==> src/rtl/pci_master_initiator.sv <==
// PCI bus initiator: REQ/GNT arbitration, one address phase, then a 1..7 word burst with DEVSEL master-abort timeout.
// Optional even parity output PAR when PCI_MASTER_PARITY_EN is defined.
module pci_master_initiator #(
   parameter int DEVSEL_TIMEOUT = 5,
   parameter int MAX_WORDS      = 7
) (
   input  logic        clk,
   input  logic        RST,
   input  logic        start,
   input  logic [3:0]  cmd,
   input  logic [31:0] addr,
   input  logic [2:0]  num_words,
   input  logic [31:0] wr_data,
   output logic        wr_data_ack,
   output logic [31:0] rd_data,
   output logic        rd_valid,
   output logic        busy,
   output logic        done,
   output logic        abort,
   output logic        REQ,
   input  logic        GNT,
   output logic        FRAME,
   output logic        IRDY,
   input  logic        TRDY,
   input  logic        DEVSEL,
   output logic [31:0] AD_out,
   input  logic [31:0] AD_in,
   output logic        AD_oe,
   output logic [3:0]  CBE
`ifdef PCI_MASTER_PARITY_EN
   ,
   output logic        PAR
`endif
);

   localparam int         TW    = $clog2(DEVSEL_TIMEOUT + 1);
   localparam logic [2:0] MAX_W = 3'(MAX_WORDS);

   typedef enum logic [2:0] {S_IDLE, S_REQUEST, S_ADDR, S_DATA, S_ABORT, S_TURN} state_t;

   state_t          state, state_nxt;
   logic [3:0]      cmd_q, cmd_nxt;
   logic [31:0]     addr_q, addr_nxt;
   logic [2:0]      remaining, rem_nxt;
   logic [TW-1:0]   tcnt, tcnt_nxt;
   logic            devsel_seen, seen_nxt;
   logic            req_nxt, frame_nxt, irdy_nxt, ad_oe_nxt, busy_nxt;
   logic            done_nxt, abort_nxt, rd_valid_nxt, wr_ack_nxt;
   logic [31:0]     ad_out_nxt, rd_data_nxt;
   logic [3:0]      cbe_nxt;
   logic            is_write, transfer, timeout_hit;

   assign is_write    = cmd_q[0];
   assign transfer    = (state == S_DATA) && !IRDY && !TRDY;
   // a transfer in the same cycle beats the timeout
   assign timeout_hit = (state == S_DATA) && !transfer && DEVSEL && !devsel_seen &&
                        (tcnt == TW'(DEVSEL_TIMEOUT - 1));

   always_ff @(posedge clk or posedge RST) begin
      if (RST) begin
         state       <= S_IDLE;
         cmd_q       <= '0;
         addr_q      <= '0;
         remaining   <= '0;
         tcnt        <= '0;
         devsel_seen <= 1'b0;
         REQ         <= 1'b1;
         FRAME       <= 1'b1;
         IRDY        <= 1'b1;
         AD_oe       <= 1'b0;
         AD_out      <= '0;
         CBE         <= 4'hF;
         rd_data     <= '0;
         busy        <= 1'b0;
         done        <= 1'b0;
         abort       <= 1'b0;
         rd_valid    <= 1'b0;
         wr_data_ack <= 1'b0;
      end else begin
         state       <= state_nxt;
         cmd_q       <= cmd_nxt;
         addr_q      <= addr_nxt;
         remaining   <= rem_nxt;
         tcnt        <= tcnt_nxt;
         devsel_seen <= seen_nxt;
         REQ         <= req_nxt;
         FRAME       <= frame_nxt;
         IRDY        <= irdy_nxt;
         AD_oe       <= ad_oe_nxt;
         AD_out      <= ad_out_nxt;
         CBE         <= cbe_nxt;
         rd_data     <= rd_data_nxt;
         busy        <= busy_nxt;
         done        <= done_nxt;
         abort       <= abort_nxt;
         rd_valid    <= rd_valid_nxt;
         wr_data_ack <= wr_ack_nxt;
      end
   end

   always_comb begin
      state_nxt = state;
      case (state)
         S_IDLE:    if (start) state_nxt = S_REQUEST;
         S_REQUEST: if (!GNT) state_nxt = S_ADDR;
         S_ADDR:    state_nxt = S_DATA;
         S_DATA: begin
            if (transfer && remaining == 3'd1) state_nxt = S_TURN;
            else if (timeout_hit)              state_nxt = S_ABORT;
         end
         S_ABORT:   state_nxt = S_TURN;
         S_TURN:    state_nxt = S_IDLE;
         default:   state_nxt = S_IDLE;
      endcase
   end

   // Outputs are computed for the state being entered and registered, so wait states simply hold.
   always_comb begin
      cmd_nxt      = cmd_q;
      addr_nxt     = addr_q;
      rem_nxt      = remaining;
      tcnt_nxt     = tcnt;
      seen_nxt     = devsel_seen;
      req_nxt      = REQ;
      frame_nxt    = FRAME;
      irdy_nxt     = IRDY;
      ad_oe_nxt    = AD_oe;
      ad_out_nxt   = AD_out;
      cbe_nxt      = CBE;
      rd_data_nxt  = rd_data;
      busy_nxt     = busy;
      done_nxt     = 1'b0;
      abort_nxt    = 1'b0;
      rd_valid_nxt = 1'b0;
      wr_ack_nxt   = 1'b0;
      case (state)
         S_IDLE: begin
            if (start) begin
               cmd_nxt  = cmd;
               addr_nxt = addr;
               if (num_words == 3'd0)      rem_nxt = 3'd1;
               else if (num_words > MAX_W) rem_nxt = MAX_W;
               else                        rem_nxt = num_words;
               busy_nxt = 1'b1;
               req_nxt  = 1'b0;
            end
         end
         S_REQUEST: begin
            if (!GNT) begin
               frame_nxt  = 1'b0;
               irdy_nxt   = 1'b1;
               req_nxt    = 1'b1;
               ad_oe_nxt  = 1'b1;
               ad_out_nxt = addr_q;
               cbe_nxt    = cmd_q;
               tcnt_nxt   = '0;
               seen_nxt   = 1'b0;
            end
         end
         S_ADDR: begin
            irdy_nxt   = 1'b0;
            cbe_nxt    = 4'b0000;
            frame_nxt  = (remaining > 3'd1) ? 1'b0 : 1'b1;
            ad_oe_nxt  = is_write;
            ad_out_nxt = is_write ? wr_data : '0;
         end
         S_DATA: begin
            if (transfer) begin
               rem_nxt      = remaining - 3'd1;
               seen_nxt     = 1'b1;
               wr_ack_nxt   = is_write;
               rd_valid_nxt = !is_write;
               if (!is_write) rd_data_nxt = AD_in;
               if (remaining == 3'd1) begin
                  frame_nxt = 1'b1;
                  irdy_nxt  = 1'b1;
                  ad_oe_nxt = 1'b0;
                  cbe_nxt   = 4'hF;
                  done_nxt  = 1'b1;
               end else begin
                  frame_nxt = (remaining > 3'd2) ? 1'b0 : 1'b1;
                  if (is_write) ad_out_nxt = wr_data;
               end
            end else if (!DEVSEL) begin
               seen_nxt = 1'b1;
            end else if (!devsel_seen) begin
               tcnt_nxt = tcnt + TW'(1);
               if (timeout_hit) begin
                  frame_nxt = 1'b1;
                  irdy_nxt  = 1'b1;
                  ad_oe_nxt = 1'b0;
                  abort_nxt = 1'b1;
               end
            end
         end
         S_ABORT: begin
            frame_nxt = 1'b1;
            irdy_nxt  = 1'b1;
            ad_oe_nxt = 1'b0;
            cbe_nxt   = 4'hF;
         end
         S_TURN: busy_nxt = 1'b0;
         default: ;
      endcase
   end

`ifdef PCI_MASTER_PARITY_EN
   // parity covers the phase that just completed; read transactions leave PAR at 0
   always_ff @(posedge clk or posedge RST) begin
      if (RST)
         PAR <= 1'b0;
      else if (is_write && (state == S_ADDR || transfer))
         PAR <= ^{AD_out, CBE};
      else if (!is_write)
         PAR <= 1'b0;
   end
`endif

endmodule

==> config.mk <==
export PLATFORM = ihp-sg13g2
export DESIGN_NAME = pci_master_initiator
export DESIGN_NICKNAME = d
export VERILOG_FILES = /design/src/rtl/pci_master_initiator.sv
export SDC_FILE = /design/constraint.sdc
export NUM_CORES = 1
export LEC_CHECK = 0
export ABC_AREA = 1
export BUFFER_PORTS_ARGS = -buffer_cell sg13g2_buf_4
export CORE_MARGIN = 20
export CORE_UTILIZATION = 30
export CTS_CLUSTER_SIZE = 7
export DETAILED_ROUTE_END_ITERATION = 7
export PLACE_DENSITY_LB_ADDON = 0.08
export RECOVER_POWER = 100
export SLEW_MARGIN = 20
export SYNTH_ARGS = -nofsm -noshare
export SYNTH_HDL_FRONTEND = slang
export SYNTH_SLANG_ARGS = --single-unit
==> constraint.sdc <==
create_clock -name clk -period 3.1 [get_ports clk]
set_input_delay 0.62 -clock clk [delete_from_list [all_inputs] [get_ports clk]]
set_output_delay 0.62 -clock clk [all_outputs]
set_load 0.02 [all_outputs]
==> results of run 1 <==
==> power by group through the flow <==
stage          Combinational (uW)  Sequential [uW]  Clock, uW
3_5_place_dp                 2420             3510          0
3_3_place_gp                 2410             3500          0
6_report                     2090             3450       2140
4_1_cts                      2430             3490       2170
2_1_floorplan                1350             3640          0
5_1_grt                      2340             3520       2250
==> layout make-up <==
class / instances / share of cell area [%]
Inverter: 27 / 1.112
Sequential cell: 123 / 43.98
Clock inverter: 5 / 0.1986
Timing Repair Buffer: 237 / 18.28
Multi-Input combinational cell: 306 / 25.45
Clock buffer: 49 / 10.98
==> registers in the layout, summed over array words and instances (netlist names), 3 cells and up <==
register	count
AD_out	32
CBE	4
remaining	3
addr_q	32
state	3
rd_data	32
cmd_q	4
tcnt	3
==> cell usage in the layout (no fill, tap or decap), drive strengths merged <==
master,instances
nand2b,1
buf,285
nand4,1
o21ai,21
dlygate4sd2,1
nand2,99
a21oi,7
inv,32
nor2,16
a22oi,33
mux2,68
nand3b,33
xnor2,1
nor2b,4
nor3,3
nand3,16
and2,3
dfrbpq,123
==> Yosys cell counts, drive strengths merged <==
cell / instances
a21oi: 7
a22oi: 33
and2: 3
buf: 32
dfrbpq: 123
inv: 27
mux2: 68
nand2: 99
nand2b: 1
nand3: 16
nand3b: 33
nand4: 1
nor2: 16
nor2b: 4
nor3: 3
o21ai: 21
xnor2: 1
==> path summary, 6_finish.rpt <==
kind,to,slack [ns],depth (start not counted)
min in group asynchronous,remaining[0],0.76,2
min reg2reg,AD_out[26],0.29,2
min,AD_out[26],0.29,2
max reg2reg,AD_out[9],0.97,10
max in group asynchronous,addr_q[10],1.58,5
max,AD_out[9],0.97,10
==> routing by layer <==
metal | up-vias | routed length, um | track usage (%)
Metal1 | 2281 | - | -
Metal2 | 1912 | 13860 | 16.78
Metal3 | 25 | 10610 | 10.51
Metal4 | 0 | 159 | 0
Metal5 | - | 0 | 0
==> worst max-delay path: stages (launching register included) <==
cell and delay, ns:
dfrbpq_1 0.21, inv_4 0.06, nand2_1 0.20, buf_1 0.24, a21oi_1 0.38, buf_1 0.25
buf_1 0.17, buf_1 0.21, a22oi_1 0.11, nand3b_1 0.14, nand2_2 0.04
==> kinds of logic after synthesis <==
group	synth area share, %
muxes	12.21
xor gates and xnor gates	0.1436
AOI/OAI and AO/OA	6.109
and+or+nand+nor	16.52
buffers and inverters	5.404
DFF	59.62
==> per-stage QoR <==
step / utilization (%) / power, uW / area (um^2) / cells / hold slack, ns
finish: 42.06 / 7687 / 13700 / 747 / 0.2884
global route: 42.06 / 8115 / 13700 / 747 / 0.3093
CTS: 43.92 / 8098 / 14310 / 747 / 0.2998
detailed placement: 39.22 / 5924 / 12780 / 693 / 0.2909
global placement: 39.22 / 5918 / 12780 / 693 / 0.2932
floorplan: - / 4990 / 10110 / 488 / 0.2759
==> results.py, run 1 <==
metrics = {
    "run": {
        "maxCapViolCount": 0,
    },
    "route": {
        "drt_iter0_markers": 148,
        "post_drt_wl_per_cell_um": 32.96,
        "totalWireLength_um": 24620,
        "num_vias": 4218,
        "drc_errors": 0,
        "ant_nets": 0,
        "viasPerCell": 5.647,
        "first_pass_iters": 4,
    },
    "finish": {
        "num-fill-cells": 1987,
        "area_delta_synth_final_pct": 35.54,
        "drive_above_1_share_pct": 25.30,
        "multi_input_area_um2": 3487,
        "nNetsFinal": 853,
        "regArea_um2": 6026,
        "antenna_cells": 0,
    },
    "power": {
        "swShare_pct": 26.95,
        "seqPwrFrac_pct": 44.9,
        "p_per_area_nw_per_um2": 561.1,
        "vdd_drop_max_mv": 10.35,
        "intPower_uw": 5614,
        "p_sw_uw": 2072,
        "p_comb_share_pct": 27.3,
        "p_leak_uw": 1.284,
        "pwr-share-clk_pct": 27.8,
    },
    "logic_synthesis": {
        "synth_cells": 488,
        "synth_cell_types": 24,
        "synth_top_area_cell": "dfrbpq_1",
        "yosys_register_bits": 123,
        "yosysSeqAreaShare_pct": 59.62,
        "synth.avg_cell_area_um2": 20.71,
        "syn_nets": 597,
        "synth-warning-count": 1,
        "syn_area_um2": 10110,
        "synth_area_leaders": "dfrbpq_1 60%, mux2_1 12%, nand2_2 4.5%",
        "synth_top_cell_area_share_pct": 59.62,
    },
    "floorplanning": {
        "rows": 47,
        "ios": 186,
        "die_area_um2": 49980,
        "die_x_um": 223.6,
        "die_height_um": 223.6,
        "taps": 0,
        "initial_utilization_pct": 31.03,
        "core_um2": 32580,
    },
    "clock_tree": {
        "clkSlewWorstSetupHoldPaths_ns": 0.02,
        "htreeDepth": 5,
        "ctsResizeCount": 0,
        "cts_tree": "done",
        "clockRootBuffer": "buf_8",
        "clock_latency_ns": 0.36,
        "postCtsSetupBuffers": 0,
        "ctsHoldBuffers": 0,
        "clock_sinks": 123,
        "cts_buffers": 49,
        "cts_buffer_depth": 3,
    },
    "global_routing": {
        "antenna_found_initial": 0,
        "grt_start_max_net_pins": 17,
        "overflow": 0,
        "grt_pass1_wl_um": 37000,
        "grtUsageTotal_pct": 6.653,
        "grt_pass1_vias": 4767,
    },
    "timing": {
        "rsz0062_at_grt": "false",
        "worst_pin_slew_ns": 0.3975,
        "period_minus_slack_ns": 2.128,
        "timing.final.ws_setup_ns": 0.9724,
        "min_period_over_period_pct": 68.63,
        "skew_ns": 0.006486,
        "hold_violations": 0,
        "relSlewSlack_pct": 84.15,
        "maxSlewViolCount": 0,
        "drv_fanout": 1,
        "fin_tns_setup_ns": 0,
        "finalSetupViolCount": 0,
        "fmax_ghz": 0.4700,
    },
    "worst_setup_path": {
        "worstPathRequired_ns": 3.34,
        "crit_start": "state[2]",
        "cp.arrival_ns": 2.37,
        "worst-setup-path-type": "flip-flop to flip-flop",
        "cp-end-kind": "flip-flop",
        "timing.rr.start": "state[2]",
        "cp-start-kind": "flip-flop",
        "cp_max_fo": 8,
    },
    "run_status": {
        "status": "complete, but fails checks",
        "violations": "max-fanout violations",
    },
    "place": {
        "routabilityCongestion": 0.5553,
        "hpwl_um": 19770,
        "dp_slack_ns": 0.9667,
        "io_buffers": 185,
    },
    "hold_path": {
        "hold_start": "AD_out[26]",
        "hp-class": "flip-flop to flip-flop",
    },
}
(Power assumes the default switching activity.)
==> run 2, diff against run 1 <==
ABC_AREA = 0   (was 1)
clock period = 2.2 ns   (was 3.1 ns; I/O delays follow)
==> results.py, run 2 <==
metrics = {
    "worst_setup_path": {
        "cp-start-kind": "flip-flop",
        "cp.arrival_ns": 1.89,
        "worst-setup-path-type": "flip-flop to flip-flop",
        "timing.rr.start": "state[0]",
        "rr_worst_depth": 8,
        "r2r_slack_ns": 0.56,
        "r2r-end": "AD_out[9]",
        "cp_max_fo": 7,
        "cp-end-kind": "flip-flop",
        "worstPathRequired_ns": 2.45,
    },
    "global_routing": {
        "overflow": 0,
        "antenna_found_initial": 0,
        "grt_pass1_vias": 4678,
        "grt_start_max_net_pins": 17,
        "grt_pass1_wl_um": 34390,
        "grtUsageTotal_pct": 6.382,
    },
    "floorplanning": {
        "taps": 0,
        "die_area_um2": 49400,
        "die_x_um": 222.3,
        "rows": 47,
        "initial_utilization_pct": 30.83,
        "die_height_um": 222.3,
        "ios": 186,
        "core_um2": 32320,
    },
    "logic_synthesis": {
        "synth_top_area_cell": "dfrbpq_1",
        "synth.most_common_cell": "dfrbpq_1",
        "yosys_register_bits": 123,
        "yosysSeqAreaShare_pct": 60.48,
        "synth_area_leaders": "dfrbpq_1 60%, mux2_1 19%, a22oi_1 3.7%",
        "synth_cells": 427,
        "synth-warning-count": 1,
        "synth_common_cells": "123 x dfrbpq_1, 103 x mux2_1, 46 x inv_1, 34 x a22oi_1, 14 x o21ai_1",
        "synth.avg_cell_area_um2": 23.34,
        "syn_nets": 536,
        "synth_top_cell_area_share_pct": 60.48,
        "syn_area_um2": 9965,
        "synth_ff_type": "dfrbpq_1",
        "synth_cell_types": 34,
    },
    "power": {
        "p_per_area_nw_per_um2": 458.3,
        "p_sw_uw": 902.5,
        "intPower_uw": 5273,
        "p_comb_share_pct": 2.7,
        "pwr-share-clk_pct": 48.5,
        "vdd_drop_max_mv": 7.173,
        "seqPwrFrac_pct": 48.8,
        "swShare_pct": 14.61,
        "p_leak_uw": 1.284,
        "p_total_uw": 6176,
    },
    "route": {
        "viasPerCell": 5.745,
        "post_drt_wl_per_cell_um": 33.47,
        "drc_errors": 0,
        "drt_iter0_markers": 112,
        "first_pass_iters": 4,
        "wl_metal3_um": 12140,
        "totalWireLength_um": 23230,
        "ant_nets": 0,
        "wl_metal4_um": 163,
        "highest_layer": "Metal4",
        "num_vias": 3987,
        "wl_metal2_um": 10930,
    },
    "place": {
        "routabilityCongestion": 0.5759,
        "placed_area_um2": 12550,
        "hpwl_um": 18600,
        "io_buffers": 185,
    },
    "hold_path": {
        "hold_start": "addr[14]",
        "hp-class": "input port to flip-flop",
        "whs_path_depth": 2,
        "worst_hold_path.endpoint": "addr_q[14]",
    },
    "finish": {
        "final_cell_mix": "130 x buf_1, 123 x dfrbpq_1, 107 x buf_4",
        "fin_area_um2": 13480,
        "num-fill-cells": 1936,
        "antenna_cells": 0,
        "drive_above_1_share_pct": 23.34,
        "final_common_cell": "buf_1",
        "nNetsFinal": 800,
        "final_util_pct": 41.70,
        "top_regs": "AD_out x32, addr_q x32, rd_data x32",
        "area_delta_synth_final_pct": 35.25,
    },
    "clock_tree": {
        "ctsResizeCount": 0,
        "clockRootBuffer": "buf_8",
        "cts_buffer_depth": 3,
        "postCtsSetupBuffers": 0,
        "htreeDepth": 5,
        "cts_buffers": 49,
        "clock_latency_ns": 0.37,
        "ctsHoldBuffers": 0,
        "clkSlewWorstSetupHoldPaths_ns": 0.02,
        "cts_tree": "done",
        "clock_sinks": 123,
    },
    "timing": {
        "fmax_ghz": 0.6079,
        "rsz0062_at_grt": "false",
        "finalSetupViolCount": 0,
        "period_minus_slack_ns": 1.645,
        "hold_violations": 0,
        "relSlewSlack_pct": 81.86,
        "drv_fanout": 1,
        "skew_ns": 0.004516,
        "fin_tns_setup_ns": 0,
        "min_period_over_period_pct": 74.77,
        "maxSlewViolCount": 0,
        "whs_ns": 0.2651,
        "worst_pin_slew_ns": 0.4548,
    },
    "run_status": {
        "violations": "max-fanout violations",
        "status": "complete, but fails checks",
    },
    "run": {
        "maxCapViolCount": 0,
    },
}
run 2: cell types whose count changed after synthesis, sizes merged, moves of 4 or more:
cell    before  now
nand2       99    9
mux2        68  103
nand3b      33    1
inv         27   48
nand3       16    0
a21oi        7   14
buf         32   25
o21ai       21   14
nand2b       1    7
nor4         0    6
a21o         0    5
nor2b        4    8
run 2: worst max path at each step:
stage | from | to | slack (ns) | depth (start not counted)
after floorplan | RST | AD_oe | 0.47 | 1
after global placement | TRDY | AD_out[27] | 0.61 | 7
after detailed placement | TRDY | AD_out[4] | 0.59 | 7
after CTS | state[2] | AD_out[29] | 0.68 | 6
after global routing | state[0] | AD_out[13] | 0.34 | 8
final | state[0] | AD_out[9] | 0.56 | 8
run 2: power by group through the flow:
stage,Combinational [uW],Sequential (uW),Clock [uW]
final,165,3010,3000
after global routing,181,3010,3170
after CTS,170,3010,3040
after detailed placement,169,3040,0
after global placement,170,3040,0
after floorplan,37.2,3040,0
run 2: per-stage QoR:
stage                     cells  worst slack (ns)
after floorplan             427            0.4732
after global placement      640            0.6094
after detailed placement    640            0.5929
after CTS                   694            0.6785
after global routing        694            0.3428
final                       694            0.5551
run 2: worst max-delay path, cell delays in order, from the launching register on:
cell,delay [ns]
dfrbpq_1,0.20
buf_1,0.17
inv_1,0.15
a21oi_1,0.39
buf_1,0.21
buf_1,0.17
a22oi_1,0.10
inv_1,0.05
mux2_1,0.09
run 2: metal layers:
| layer | GRT usage (%) | vias up |
|---|---|---|
| Metal1 | - | 2127 |
| Metal2 | 13.76 | 1840 |
| Metal3 | 11.90 | 20 |
| Metal4 | 0 | 0 |
| Metal5 | 0 | - |
run 2: cell type report:
class	instances	area, um^2	share of cell area, %
repair buffers	238	2511	18.63
flip-flops and latches	123	6026	44.71
clock inverters	5	27.22	0.2019
multi-input cells	231	3146	23.34
inverters	48	263.1	1.952
clock buffers	49	1504	11.16
run 2: kinds of logic (layout without fill, tap and decap cells):
logic type | after synthesis | count (layout) | share of synthesized area [%]
flops | 123 | 123 | 60.48
mux | 103 | 103 | 18.76
buf+inv | 73 | 340 | 7.630
compound gates | 69 | 69 | 7.290
xor+xnor | 1 | 1 | 0.1457
simple gates | 58 | 58 | 5.700
==> run 3, diff against run 2 <==
clock period = 1.5 ns   (was 2.2 ns; I/O delays follow)
==> results.py, run 3 (synthesis gave the netlist of run 2 again) <==
metrics = {
    "run_status": {
        "status": "complete, but fails checks",
        "violations": "max-fanout violations",
    },
    "timing": {
        "period_minus_slack_ns": 1.323,
        "drv_fanout": 1,
        "finalSetupViolCount": 0,
        "fin_tns_setup_ns": 0,
        "maxSlewViolCount": 0,
        "rsz0062_at_grt": "false",
        "relSlewSlack_pct": 88.43,
        "hold_violations": 0,
        "worst_pin_slew_ns": 0.2902,
        "skew_ns": 0.004840,
        "timing.final.ws_setup_ns": 0.1766,
        "min_period_over_period_pct": 88.23,
        "fmax_ghz": 0.7556,
    },
    "worst_setup_path": {
        "slowest_stage": "nand3b_1",
        "cp_max_fo": 8,
        "cp-end-kind": "flip-flop",
        "worst-setup-path-type": "flip-flop to flip-flop",
        "cp.arrival_ns": 1.57,
        "slowest_delay_ns": 0.24,
        "worstPathRequired_ns": 1.74,
        "crit_chain": "nand3b_1 -> o21ai_1 -> buf_8 -> buf_1 -> mux2_1",
        "cp-start-kind": "flip-flop",
    },
    "clock_tree": {
        "ctsResizeCount": 0,
        "cts_buffer_depth": 3,
        "cts_tree": "done",
        "clockRootBuffer": "buf_8",
        "cts_buffers": 49,
        "htreeDepth": 5,
        "postCtsSetupBuffers": 0,
        "ctsHoldBuffers": 0,
        "clock_sinks": 123,
        "clock_latency_ns": 0.36,
        "clkSlewWorstSetupHoldPaths_ns": 0.02,
    },
    "finish": {
        "final_cell_mix": "128 x buf_1, 123 x dfrbpq_1, 109 x buf_4",
        "layout.cells.non_filler": 699,
        "top_regs": "AD_out x32, addr_q x32, rd_data x32",
        "num-fill-cells": 1951,
        "nNetsFinal": 805,
        "final_common_cell": "buf_1",
        "antenna_cells": 0,
        "fin_area_um2": 13600,
        "final_util_pct": 42.08,
        "drive_above_1_share_pct": 24.89,
        "area_delta_synth_final_pct": 36.49,
    },
    "route": {
        "first_pass_iters": 4,
        "post_drt_wl_per_cell_um": 33.07,
        "ant_nets": 0,
        "viasPerCell": 5.705,
        "drt_iter0_markers": 115,
        "totalWireLength_um": 23120,
        "num_vias": 3988,
        "drc_errors": 0,
    },
    "run": {
        "maxCapViolCount": 0,
    },
    "place": {
        "placedCellCount": 645,
        "hpwl_um": 18610,
        "routabilityCongestion": 0.5681,
        "placed_area_um2": 12680,
        "dp_slack_ns": 0.1580,
        "io_buffers": 185,
    },
    "hold_path": {
        "hp-class": "input port to flip-flop",
    },
    "floorplanning": {
        "die_area_um2": 49400,
        "core_um2": 32320,
        "die_height_um": 222.3,
        "initial_utilization_pct": 30.83,
        "die_x_um": 222.3,
        "ios": 186,
        "taps": 0,
        "rows": 47,
    },
    "power": {
        "p_leak_uw": 1.277,
        "p_comb_share_pct": 2.7,
        "intPower_uw": 7735,
        "seqPwrFrac_pct": 48.8,
        "p_per_area_nw_per_um2": 665.7,
        "vdd_drop_max_mv": 9.766,
        "pwr-share-clk_pct": 48.5,
        "swShare_pct": 14.55,
        "p_sw_uw": 1317,
    },
    "global_routing": {
        "overflow": 0,
        "grtUsageTotal_pct": 6.317,
        "grt_pass1_vias": 4666,
        "antenna_found_initial": 0,
        "grt_start_max_net_pins": 17,
        "grt_pass1_wl_um": 34320,
    },
}
## run 3: changes by cell type in the layout (fill, tap and decap cells not counted), moves of 2 or more
| cell | delta |
|---|---|
| buf_4 | +2 |
| buf_1 | -2 |
| buf_2 | +2 |
| buf_8 | +3 |
## run 3: area by class of cell
type / count / area, um^2 / share of cell area, %
sequential: 123 / 6026 / 44.30
multi-input combinational: 231 / 3164 / 23.27
timing repair buffer: 243 / 2615 / 19.22
clock buffer: 49 / 1504 / 11.06
inverter: 48 / 264.9 / 1.948
clock inverter: 5 / 27.22 / 0.2001
## run 3: critical path, delay by kind of cell, from the launching register on
kind            cells  cell delay [ns]
compound gates      1             0.19
buf+inv             2             0.34
flops               1             0.22
mux                 1             0.20
simple gates        1             0.24
## run 3: metal layers
metal | wire (um) | global-route usage (%)
Metal5 | 0 | 0
Metal4 | 227 | 0.05391
Metal3 | 12170 | 11.78
Metal2 | 10720 | 13.56
## run 3: power groups by stage
stage                     Clock [uW]  Combinational (uW)  Sequential, uW
after global routing            4640                 265            4420
after global placement             0                 252            4450
final                           4390                 243            4420
after CTS                       4470                 249            4420
after detailed placement           0                 248            4450
after floorplan                    0                54.7            4450
## run 3: stage by stage
| step | power (uW) | hold slack [ns] |
|---|---|---|
| floorplan | 4509 | 0.2822 |
| global placement | 4705 | 0.2973 |
| detailed placement | 4701 | 0.2976 |
| CTS | 9139 | 0.1000 |
| global route | 9320 | 0.09408 |
| finish | 9054 | 0.1286 |
## run 3: final timing paths
check	start	endpoint	slack, ns	cells past startpoint
worst max-delay path	state[2]	AD_out[17]	0.18	5
worst min-delay path	addr[14]	addr_q[14]	0.13	2
worst max register to register	state[2]	AD_out[17]	0.18	5
worst min register to register	REQ	REQ	0.29	2
min in group asynchronous	RST	rd_valid	0.54	3
max in group asynchronous	RST	abort	0.59	4
